$ cat config.mk
export PLATFORM = ihp-sg13g2
export DESIGN_NAME = cordic_core
export DESIGN_NICKNAME = d
export VERILOG_FILES = /design/src/rtl/cordic_pkg.sv /design/src/rtl/cordic_atan_rom.sv /design/src/rtl/cordic_core.sv
export SDC_FILE = /design/constraint.sdc
export NUM_CORES = 1
export LEC_CHECK = 0
export BUFFER_PORTS_ARGS = -buffer_cell sg13g2_buf_2
export CAP_MARGIN = 0
export CORE_MARGIN = 22
export CORE_UTILIZATION = 35
export DETAILED_ROUTE_END_ITERATION = 7
export SLEW_MARGIN = 25
export SYNTH_ARGS = -nofsm -noshare
export SYNTH_HDL_FRONTEND = slang
export SYNTH_SLANG_ARGS = --single-unit
$ cat constraint.sdc
create_clock -name clk -period 3.9 [get_ports clk]
set_input_delay 0.195 -clock clk [delete_from_list [all_inputs] [get_ports clk]]
set_output_delay 0.195 -clock clk [all_outputs]
set_load 0.05 [all_outputs]
$ cat src/rtl/cordic_pkg.sv
// cordic_pkg: shared types and elaboration-time constants for the CORDIC engine.
//   cordic_mode_e  - operation selected on accept (ROTATE = sin/cos, VECTOR = magnitude/atan2)
//   cordic_state_e - engine sequencing state, also exported on the debug port
//   GUARD_BITS     - extra integer bits on the x/y datapath
//   inv_k()        - round(0.6072529350 * 2^w), the 1/K gain-compensation multiplier
//   idx_width()    - width of the micro-rotation counter for a given iteration count
package cordic_pkg;

    typedef enum logic {
        ROTATE = 1'b0,
        VECTOR = 1'b1
    } cordic_mode_e;

    typedef enum logic [1:0] {
        ST_IDLE  = 2'd0,
        ST_ITER  = 2'd1,
        ST_SCALE = 2'd2,
        ST_DONE  = 2'd3
    } cordic_state_e;

    // Two extra integer bits cover the K ~= 1.647 growth of a full-scale
    // diagonal vector and make negating the most negative input exact.
    localparam int GUARD_BITS = 2;

    // Integer-only rounding keeps this exact up to W = 32, where the
    // result no longer fits a 32-bit integer.
    function automatic logic [63:0] inv_k(input int w);
        logic [127:0] num;
        num = (128'd6072529350 << w) + 128'd5000000000;
        return 64'(num / 128'd10000000000);
    endfunction

    function automatic int idx_width(input int iter);
        return (iter > 1) ? $clog2(iter) : 1;
    endfunction

endpackage

$ cat src/rtl/cordic_atan_rom.sv
// cordic_atan_rom: combinational arctangent table for the micro-rotations.
//   idx_i  - iteration index i
//   atan_o - round(atan(2^-i) * 2^W / 2pi) as a W-bit binary angle
// The table is computed at elaboration; entries past ITER-1 read as zero.
module cordic_atan_rom
    import cordic_pkg::*;
#(
    parameter int W    = 16,
    parameter int ITER = 16,
    localparam int IW  = idx_width(ITER)
) (
    input  logic [IW-1:0] idx_i,
    output logic [W-1:0]  atan_o
);

    localparam int DEPTH = 1 << IW;

    // Taylor series; i = 0 (t = 1) converges too slowly, so pi/4 is given directly.
    function automatic real atan_pow2(input int i);
        real t;
        real term;
        real sum;
        if (i == 0) return 0.78539816339744830962;
        t    = 1.0 / (2.0 ** i);
        term = t;
        sum  = 0.0;
        for (int k = 0; k < 40; k++) begin
            sum  = sum + (((k % 2) == 0) ? term : -term) / real'(2 * k + 1);
            term = term * t * t;
        end
        return sum;
    endfunction

    function automatic logic [W-1:0] atan_entry(input int i);
        real v;
        v = atan_pow2(i) * (2.0 ** W) / 6.28318530717958647692;
        return W'($rtoi(v + 0.5));
    endfunction

    logic [W-1:0] atan_tab [DEPTH];

    for (genvar g = 0; g < DEPTH; g++) begin : g_tab
        if (g < ITER) begin : g_used
            localparam logic [W-1:0] ENTRY = atan_entry(g);
            assign atan_tab[g] = ENTRY;
        end else begin : g_pad
            assign atan_tab[g] = '0;
        end
    end

    assign atan_o = atan_tab[idx_i];

endmodule

$ cat src/rtl/cordic_core.sv
// cordic_core: iterative CORDIC engine, rotation (sin/cos) and vectoring (magnitude/atan2).
//   clk, rstb            - clock, synchronous active-low reset
//   in_valid/in_ready    - request handshake; mode, in_x, in_y, in_z sampled on accept
//   out_valid/out_ready  - result handshake; out_x, out_y (saturated), out_z
//   dbg_state_o          - current sequencing state
// Handshakes: a transfer happens on a rising edge where valid && ready are both 1;
// the producer holds valid and payload until then, and ready/valid are registered.
// One operation at a time: IDLE -> ITER (ITER cycles) -> SCALE -> DONE -> IDLE.
module cordic_core
    import cordic_pkg::*;
#(
    parameter int W         = 16,
    parameter int ITER      = 16,
    parameter int GAIN_COMP = 1
) (
    input  logic          clk,
    input  logic          rstb,
    input  logic          in_valid,
    output logic          in_ready,
    input  logic          mode,
    input  logic [W-1:0]  in_x,
    input  logic [W-1:0]  in_y,
    input  logic [W-1:0]  in_z,
    output logic          out_valid,
    input  logic          out_ready,
    output logic [W-1:0]  out_x,
    output logic [W-1:0]  out_y,
    output logic [W-1:0]  out_z,
    output cordic_state_e dbg_state_o
);

    localparam int XW = W + GUARD_BITS;
    localparam int IW = idx_width(ITER);
    localparam int PW = XW + W + 1;   // full product of x/y with the unsigned 1/K factor

    localparam logic signed [PW-1:0] INV_K_P = PW'(inv_k(W));
    localparam logic signed [PW-1:0] ROUND_K = PW'(1) << (W - 1);
    localparam logic signed [PW-1:0] SAT_MAX = {{(PW-W+1){1'b0}}, {(W-1){1'b1}}};
    localparam logic signed [PW-1:0] SAT_MIN = {{(PW-W+1){1'b1}}, {(W-1){1'b0}}};

    function automatic logic signed [PW-1:0] gain(input logic signed [XW-1:0] v);
        logic signed [PW-1:0] p;
        if (GAIN_COMP != 0) begin
            p = PW'(v) * INV_K_P;
            p = (p + ROUND_K) >>> W;
        end else begin
            p = PW'(v);
        end
        return p;
    endfunction

    function automatic logic [W-1:0] sat(input logic signed [PW-1:0] v);
        if (v > SAT_MAX)      return SAT_MAX[W-1:0];
        else if (v < SAT_MIN) return SAT_MIN[W-1:0];
        else                  return v[W-1:0];
    endfunction

    cordic_state_e        state_q, state_d;
    cordic_mode_e         mode_q, mode_d;
    logic signed [XW-1:0] x_q, x_d, y_q, y_d;
    logic [W-1:0]         z_q, z_d;
    logic [IW-1:0]        cnt_q, cnt_d;
    logic [W-1:0]         out_x_q, out_x_d, out_y_q, out_y_d, out_z_q, out_z_d;
    logic                 in_ready_q, out_valid_q;

    logic                 accept, release_out, last_iter, rot_pos, pre_flip;
    logic signed [XW-1:0] x_ext, y_ext, x_sh, y_sh;
    logic [W-1:0]         atan_w;

    cordic_atan_rom #(.W(W), .ITER(ITER)) u_atan_rom (
        .idx_i  (cnt_q),
        .atan_o (atan_w)
    );

    assign accept      = in_valid && in_ready_q;
    assign release_out = out_valid_q && out_ready;
    assign last_iter   = (cnt_q == IW'(ITER - 1));

    // Pre-correction rotates the input by pi (negate x/y, flip the angle MSB)
    // so the micro-rotations only ever need to cover +-pi/2.
    assign x_ext    = XW'($signed(in_x));
    assign y_ext    = XW'($signed(in_y));
    assign pre_flip = (cordic_mode_e'(mode) == VECTOR) ? in_x[W-1] : (in_z[W-1] ^ in_z[W-2]);

    assign x_sh    = x_q >>> cnt_q;
    assign y_sh    = y_q >>> cnt_q;
    assign rot_pos = (mode_q == ROTATE) ? ~z_q[W-1] : y_q[XW-1];

    // State register
    always_ff @(posedge clk) begin
        if (!rstb) begin
            state_q     <= ST_IDLE;
            in_ready_q  <= 1'b1;
            out_valid_q <= 1'b0;
        end else begin
            state_q     <= state_d;
            in_ready_q  <= (state_d == ST_IDLE);
            out_valid_q <= (state_d == ST_DONE);
        end
    end

    // Next-state logic
    always_comb begin
        state_d = state_q;
        case (state_q)
            ST_IDLE:  if (accept) state_d = ST_ITER;
            ST_ITER:  if (last_iter) state_d = ST_SCALE;
            ST_SCALE: state_d = ST_DONE;
            ST_DONE:  if (release_out) state_d = ST_IDLE;
            default:  state_d = ST_IDLE;
        endcase
    end

    // Output logic
    always_comb begin
        in_ready    = in_ready_q;
        out_valid   = out_valid_q;
        out_x       = out_x_q;
        out_y       = out_y_q;
        out_z       = out_z_q;
        dbg_state_o = state_q;
    end

    // Datapath next values
    always_comb begin
        mode_d  = mode_q;
        x_d     = x_q;
        y_d     = y_q;
        z_d     = z_q;
        cnt_d   = cnt_q;
        out_x_d = out_x_q;
        out_y_d = out_y_q;
        out_z_d = out_z_q;
        case (state_q)
            ST_IDLE: begin
                if (accept) begin
                    mode_d = cordic_mode_e'(mode);
                    x_d    = pre_flip ? -x_ext : x_ext;
                    y_d    = pre_flip ? -y_ext : y_ext;
                    z_d    = pre_flip ? {~in_z[W-1], in_z[W-2:0]} : in_z;
                    cnt_d  = '0;
                end
            end
            ST_ITER: begin
                if (rot_pos) begin
                    x_d = x_q - y_sh;
                    y_d = y_q + x_sh;
                    z_d = z_q - atan_w;
                end else begin
                    x_d = x_q + y_sh;
                    y_d = y_q - x_sh;
                    z_d = z_q + atan_w;
                end
                cnt_d = cnt_q + 1'b1;
            end
            ST_SCALE: begin
                out_x_d = sat(gain(x_q));
                out_y_d = sat(gain(y_q));
                out_z_d = z_q;
            end
            ST_DONE: begin
            end
            default: begin
                mode_d  = ROTATE;
                x_d     = '0;
                y_d     = '0;
                z_d     = '0;
                cnt_d   = '0;
                out_x_d = '0;
                out_y_d = '0;
                out_z_d = '0;
            end
        endcase
    end

    // Datapath registers
    always_ff @(posedge clk) begin
        if (!rstb) begin
            mode_q  <= ROTATE;
            x_q     <= '0;
            y_q     <= '0;
            z_q     <= '0;
            cnt_q   <= '0;
            out_x_q <= '0;
            out_y_q <= '0;
            out_z_q <= '0;
        end else begin
            mode_q  <= mode_d;
            x_q     <= x_d;
            y_q     <= y_d;
            z_q     <= z_d;
            cnt_q   <= cnt_d;
            out_x_q <= out_x_d;
            out_y_q <= out_y_d;
            out_z_q <= out_z_d;
        end
    end

endmodule
* After elaboration in Yosys (flattened, before gate mapping)
Memories as Yosys holds them, arrays and structs flattened.
Cells that the tools add are included.
** Cells by class
- Add/sub/neg operators :: 11
- Multipliers :: 2
- Div/mod/pow operators :: 0
- $lt $le $gt $ge :: 5
- Equal/unequal tests :: 6
- Shift operators :: 2
- Muxes and demuxes :: 26
- Bitwise operators :: 4
- Reductions and logical operators :: 7
** Operators with widths (number)
- $mux 16 :: 9
- $mux 18 :: 6
- $pmux 18 s2 :: 2
- $add 35x17->35 const B :: 2
- $mul 18x17->35 const B :: 2
- $gt 19x16->1 const B :: 2
- $lt 19x16->1 const B :: 2
- $add 18x18->18 :: 2
- $neg 16->18 :: 2
- $sshr 18x4->18 :: 2
- $sub 18x18->18 :: 2
- $pmux 16 s2 :: 1
- $add 16x16->16 :: 1
- $sub 16x16->16 :: 1
- $pmux 2 s4 :: 1
- $pmux 4 s2 :: 1
- $eq 2x2->1 const B :: 3
- $mux 2 :: 3
- $ge 5x5->1 const B :: 1
- $not 4->5 :: 1
- $add 4x1->4 const B :: 1
- $eq 4x4->1 const B :: 1
- $logic_not 2->1 :: 2
- $mux 4 :: 1
- 8 further kinds :: 12
** Storage, ports and cells
- Flip-flop bits (word level) :: 109
- Bits in latches :: 0
- Bits in writable memories :: 0
- Bits in read-only memories :: 256
- Word-level logic and storage cells :: 75
- Memories kept :: 1
** Memory list
- (name not given) :: depth 16, bits a word 16, read ports 1, clocked after memory_dff 0, write ports 0, RTL line cordic_atan_rom.sv:51 : assign atan_o = atan_tab[idx_i];

* Logic depth before layout (Yosys ltp)
Gate-level depths: netlist (run 1).
- Depth in word-level cells :: 7
- Gate-level depth with buffers :: 34
- Depth with buffers taken out :: 23

* Modules after synthesis
A second synthesis (run 1) with hierarchy kept.
** Unflattened totals
- Cell total of the unflattened synthesis :: 4833
- Area, all modules :: 55733.9 um2
** By module, submodules not included
- cordic_core :: instances 1, cells each 4792, area each 55249.5 um2, seq. area each 5339.8 um2
- cordic_atan_rom :: instances 1, cells each 41, area each 484.4 um2, seq. area each 0.0 um2

* Least setup slack after synthesis (run 1)
No wires, ideal clock.
- Kind :: register to register
- From :: register cnt_q[1]
- To :: register y_q[17]
- Library setup time :: 0.123 ns
- Arrival :: 3.371 ns
- Setup slack :: 0.407 ns
- Stages on the path, launching flop included :: 34
- Buffers on the path :: 10
- Clock period less this slack :: 3.493 ns
- Cell sequence :: dfrbpq_1 -> buf_8 -> mux4_1 -> buf_1 -> mux2_1 -> buf_4 -> or4_1 -> buf_2 -> a21o_1 -> buf_2 -> mux2_1 -> a221oi_1 -> a221oi_1 -> buf_1 -> a21o_1 -> nand3_1 -> a221oi_1 -> buf_2 -> nor2_1 -> o21ai_1 -> nand2_1 -> or3_1 -> buf_4 -> nor2_1 -> o21ai_1 -> buf_2 -> a21o_1 -> buf_2 -> a21oi_1 -> or2_1 -> a21oi_1 -> nor2_1 -> a21o_1 -> o21ai_1
** On the way
- Cells in the longest elaborated chain, start to end :: 4
** RTL lines
- start: declaration :: RTL line cordic_core.sv:62 : logic [IW-1:0] cnt_q, cnt_d;
- start signal: assignment :: RTL line cordic_core.sv:192 : cnt_q <= cnt_d;
- $sshr 18x4->18 * :: RTL line cordic_core.sv:85 : assign x_sh = x_q >>> cnt_q;
- $sub 18x18->18 or $add 18x18->18 (tied branches) :: RTL line cordic_core.sv:151, cordic_core.sv:147
- $mux 18 * :: RTL line cordic_core.sv:145 : if (rot_pos) begin
- $pmux 18 s2 * :: RTL line cordic_core.sv:134 : case (state_q)
- end signal: assignment :: RTL line cordic_core.sv:190 : y_q <= y_d;
- end: declaration :: RTL line cordic_core.sv:60 : logic signed [XW-1:0] x_q, x_d, y_q, y_d;
Mark *: on every way between the ends. The rest lies on a longest branch, timed or not.
A chain may end at the register's enable or synchronous reset.

* Final worst setup path (run 1)
- From :: register cnt_q[1]
- To :: register x_q[16]
** On the way
- Cells in the longest elaborated chain, start to end :: 4
** RTL lines
- $sshr 18x4->18 * :: RTL line cordic_core.sv:86 : assign y_sh = y_q >>> cnt_q;
- $add 18x18->18 or $sub 18x18->18 (tied branches) :: RTL line cordic_core.sv:150, cordic_core.sv:146
- $mux 18 * :: RTL line cordic_core.sv:145
- $pmux 18 s2 * :: RTL line cordic_core.sv:134
- end signal: assignment :: RTL line cordic_core.sv:180 : x_q <= '0;
- end signal: assignment :: RTL line cordic_core.sv:189 : x_q <= x_d;
- end: declaration :: RTL line cordic_core.sv:60
Marks and branches as above.

==> flow_summary.toml, run 1 <==
[floorplan]
dieArea_um2 = 195000
core_area_um2 = 156000
ios = 105
die_x_um = 441
tap_cells = 0
row_count = 104
fp.dieH_um = 441
start_util_pct = 35.4

[setup_path]
crit_buf_inv = 4
cp_common_cell = "a21o_1"
worst_setup_path_start_kind = "flop"
cp_top_family = "simple AND/OR/NAND/NOR gates"
crit_path_max_incr_delay_ns = 0.26
crit_path_top_delay_cell = "mux4_1"
worst_r2r_path_depth = 26
critPathCaptureType = "flop"
cp.depth = 26
crit_required_ns = 4.03
arrival_ns = 3.85
cp_max_fo = 8
critPathKind = "flop to flop"

[outcome]
violations = "max-fanout violations"
status = "finished, violations left"

[timing]
hold_violations = 0
fmax_ghz = 0.269
skew_ns = 0.0221
slew_violations = 0
worst_slew_pin_slew_ns = 0.823
setup_tns_ns = 0
max_slew_margin_pct = 67.2
finalSetupViolCount = 0
fin_crit_sh_pct = 95.4
period_needed_ns = 3.72
fanout_violations = 1

[clock_network]
cts_tree = "built"
clk_latency_ns = 0.25
clk_pin_slew_ns = 0.03
cts-root-buf = "buf_16"
cts_buffers = 17
cts_max_level = 4
clkSinkCount = 109
hold_buffers = 0
clock_path_buffers = 2

[grt]
grt-ovfl-total = 0
grt_pass1_wl_mm = 211
antenna_found_initial = 2
grt_usage_pct = 8.93
first_global_vias = 31880
grt_max_degree = 17

[run]
maxCapViolCount = 0

[detailed_routing]
finalWirelength_mm = 140
dr_wl_metal3_mm = 61.3
drc = 0
drt_iter0_drc = 2176
via_count = 34159
ant_nets = 0
firstDrtPassIters = 5
avgViaCountPerCell = 6.33
post_drt_wl_per_cell_um = 26.0
drt-metal2-wl_mm = 70.0
metal4WireLength_mm = 9.16

[final_layout]
nNetsFinal = 5444
area_growth_pct = 6.72
layout_common_cells = "buf_1, xnor2_1, nor2_1, o21ai_1, nand2_1"
drive_above_1_share_pct = 8.03
layout.cells.most_common = "buf_1"

[synth]
syn-instance-count = 4865
ys_seq_area_share_pct = 9.67
synth_ff_type = "dfrbpq_1"
synth_cell_types = 45
synth_area_um2 = 55200
syn_avg_cell_area_um2 = 11.3
yosysWarnings = 1
synth-seq-cells = 109

[min_path]
holdCritPathClass = "input pin to flop"
holdPathStages = 3

[placement]
gp_congestion = 0.519
hpwlAfterDp_mm = 117
port-buffer-count = 104
==> per-stage QoR <==
step	cells	instance area, um^2	util, %	hold slack, ns	setup slack, ns
after detailed placement	5169	56100	35.9	0.279	-0.0344
final	5393	58900	37.8	0.158	0.180
after floorplan	4973	56000	-	0.299	0.407
after global routing	5393	58900	37.8	0.0445	-0.0590
after CTS	5192	56900	36.5	0.0647	0.0248
after global placement	5169	56100	35.9	0.273	0.0627
==> registers in the layout, indices dropped and copies added (netlist names) <==
name	flops
dbg_state_o	2
z_q	16
out_valid	1
y_q	18
out_y	16
in_ready	1
out_z	16
out_x	16
cnt_q	4
x_q	18
mode_q	1
==> timing repair <==
item | 4_1_cts | 5_1_grt
setup buffers | 3 | 200
pin swaps | 2 | 177
gates cloned | 0 | 0
setup endpoints to repair | 4 | 41
resized for setup | 3 | 146
==> final cells by class <==
type / count / area (um^2)
inverters: 146 / 835
tie cells: 109 / 791
flip-flops and latches: 109 / 5390
fillers: 10562 / 97100
clock buffers: 17 / 771
repair buffers: 990 / 8180
clock inverters: 3 / 16.3
multi-input cells: 4018 / 42900
diodes: 1 / 5.44
==> worst paths after layout <==
path / from / endpoint / slack, ns
setup / recovery: cnt_q[1] / x_q[16] / 0.18
hold / removal: in_z[7] / z_q[7] / 0.16
setup reg to reg: cnt_q[1] / x_q[16] / 0.18
hold reg to reg: out_y[7] / out_y[7] / 0.28
==> Yosys cell counts, types with 103 or more instances <==
library cell / n / area, um^2
a21o_1: 125 / 1590
a21oi_1: 370 / 3360
a221oi_1: 120 / 1740
a22oi_1: 126 / 1370
and2_1: 123 / 1120
buf_1: 326 / 2370
buf_2: 123 / 1120
dfrbpq_1: 109 / 5340
inv_1: 133 / 724
nand2_1: 493 / 3580
nand2b_1: 144 / 1310
nand3_1: 138 / 1250
nor2_1: 518 / 3760
nor3_1: 103 / 934
o21ai_1: 507 / 4600
xnor2_1: 593 / 8610
xor2_1: 191 / 2770
==> cells by family (layout without fill, tap and decap cells) <==
family | Yosys count | after routing | share of synthesized area (%)
AND/OR/NAND/NOR | 1840 | 1840 | 27.8
AO/OA/AOI/OAI | 1256 | 1256 | 23.1
XOR/XNOR | 784 | 784 | 20.6
buffers and inverters | 737 | 1156 | 12.9
multiplexers | 138 | 138 | 5.84
flip-flops | 109 | 109 | 9.67
other | 1 | 110 | 0.0131
==> worst min-delay path, cell delays in order <==
cell,delay [ns]
buf_2,0.07
a22oi_1,0.07
nor2_1,0.03
==> per-layer routing <==
metal | global-route usage [%] | share of wire [%] | vias up
Metal4 | 0.517 | 6.5 | 8
Metal3 | 14.3 | 44 | 1240
Metal1 | - | - | 17290
Metal5 | 0 | 0.028 | -
Metal2 | 21.7 | 50 | 15621
Power of run 1 is not shown: default switching activity piles up to over one toggle a cycle in this logic, so the estimate is an artifact.
==> run 2, diff against run 1 <==
Settings changed: CTS_BUF_LIST from default to sg13g2_buf_8.
==> run 2 against run 1 <==
Net effect:
- flip-flop and latch count is the same
- clock skew down 0.0027 ns
- setup slack gained 0.0015 ns
- final area decreased by 0.18%
- critical path depth did not move
- the flow still finishes with violations (max-fanout violations)
- critical endpoint unchanged
- routed wire length up 0.28%
- sequential share of layout area hardly changed
- register-to-register slack about the same
- via count increased by 0.53%
- global-route usage hardly changed
==> flow_summary.toml, run 2 (same netlist as run 1, synthesis figures left out) <==
[outcome]
status = "finished, violations left"
violations = "max-fanout violations"

[grt]
first_global_vias = 31882
antenna_found_initial = 2
grt_max_degree = 17
grt_usage_pct = 8.91
grt-ovfl-total = 0
grt_pass1_wl_mm = 211

[detailed_routing]
via_count = 34341
ant_nets = 0
firstDrtPassIters = 5
finalWirelength_mm = 141
post_drt_wl_per_cell_um = 26.0
avgViaCountPerCell = 6.34
drt_iter0_drc = 2233
drc = 0

[timing]
worst_slew_pin_slew_ns = 0.793
skew_ns = 0.0194
finalSetupViolCount = 0
fanout_violations = 1
max_slew_margin_pct = 68.4
slew_violations = 0
setup_ws_ns = 0.181
fin_crit_sh_pct = 95.3
fmax_ghz = 0.269
rsz0062_at_grt = "true"
hold_violations = 0
period_needed_ns = 3.72

[setup_path]
critPathKind = "flop to flop"
arrival_ns = 3.87
crit_required_ns = 4.05
cp_max_fo = 8
worst_setup_path_start_kind = "flop"
critPathCaptureType = "flop"

[clock_network]
clock_path_buffers = 2
clk_pin_slew_ns = 0.05
cts_max_level = 4
clk_latency_ns = 0.28
cts-root-buf = "buf_8"
cts_tree = "built"
cts_buffers = 17
hold_buffers = 0
clkSinkCount = 109

[floorplan]
die_x_um = 441
ios = 105
core_area_um2 = 156000
fp.dieH_um = 441
tap_cells = 0
start_util_pct = 35.4
dieArea_um2 = 195000
row_count = 104

[placement]
hpwlAfterDp_mm = 117
pre_cts_slack_ns = -0.0344
placed_cell_area_um2 = 56100
port-buffer-count = 104
gp_congestion = 0.519
dp.cells = 5169

[final_layout]
fillers = 10588
layout.cells.most_common = "buf_1"
area_growth_pct = 6.53
drive_above_1_share_pct = 8.46
utilization_pct = 37.7
reg.largest.list = "x_q: 18 flops, y_q: 18 flops"
final_area_um2 = 58800
nNetsFinal = 5464
final_cells = 5413
layout_common_cells = "buf_1, xnor2_1, o21ai_1"

[min_path]
holdCritPathClass = "input pin to flop"

[run]
maxCapViolCount = 0
[run 2: worst paths after layout]
path | end | depth (start not counted) | slack (ns) | start
hold reg to reg | out_y[7] | 2 | 0.29 | out_y[7]
setup reg to reg | x_q[16] | 26 | 0.18 | cnt_q[2]
setup / recovery | x_q[16] | 26 | 0.18 | cnt_q[2]
hold / removal | z_q[7] | 3 | 0.13 | in_z[7]
[run 2: what timing repair did]
item | 4_1_cts | 5_1_grt
setup endpoints to repair | 4 | 41
pin swaps | 2 | 183
setup buffers | 3 | 220
resized for setup | 3 | 174
[run 2: metrics by stage]
stage          setup TNS [ns]  hold WS (ns)
2_1_floorplan               0         0.299
3_3_place_gp                0         0.273
3_5_place_dp          -0.0344         0.279
4_1_cts                     0        0.0464
5_1_grt                -0.906        0.0447
6_report                    0         0.130
[run 2: layout make-up]
type	count	area (um^2)	share of cell area [%]
diodes	1	5.44	0.00926
clock buffers	17	401	0.682
clock inverters	3	16.3	0.0278
inverters	146	833	1.42
multi-input cells	4018	43000	73.1
flip-flops and latches	109	5400	9.19
tie cells	109	791	1.35
repair buffers	1010	8380	14.2
[run 2: metal layers]
layer	vias up	share of wire (%)	track usage [%]	wire, um
Metal5	-	0.045	0	64
Metal4	11	6.8	0.547	9600
Metal3	1303	43	14.2	61200
Metal2	15705	50	21.7	70000
Metal1	17322	-	-	-
[run 2: worst max-delay path, cell delays in order (launching register included)]
cell      delay, ns
dfrbpq_2       0.25
buf_8          0.12
buf_8          0.08
buf_2          0.14
mux4_1         0.19
mux2_1         0.15
or4_1          0.24
a21oi_2        0.11
nand4_1        0.15
buf_2          0.12
and2_1         0.10
xnor2_1        0.14
a21o_1         0.15
a21o_1         0.10
a21o_1         0.11
a221oi_1       0.13
nand4_1        0.14
a21o_1         0.18
o21ai_1        0.10
and2_1         0.13
and2_1         0.12
nand3_1        0.11
a22oi_1        0.10
or2_1          0.12
xnor2_1        0.11
nand4_1        0.14
nand3_1        0.06
Power of run 2 is left out for the same reason.
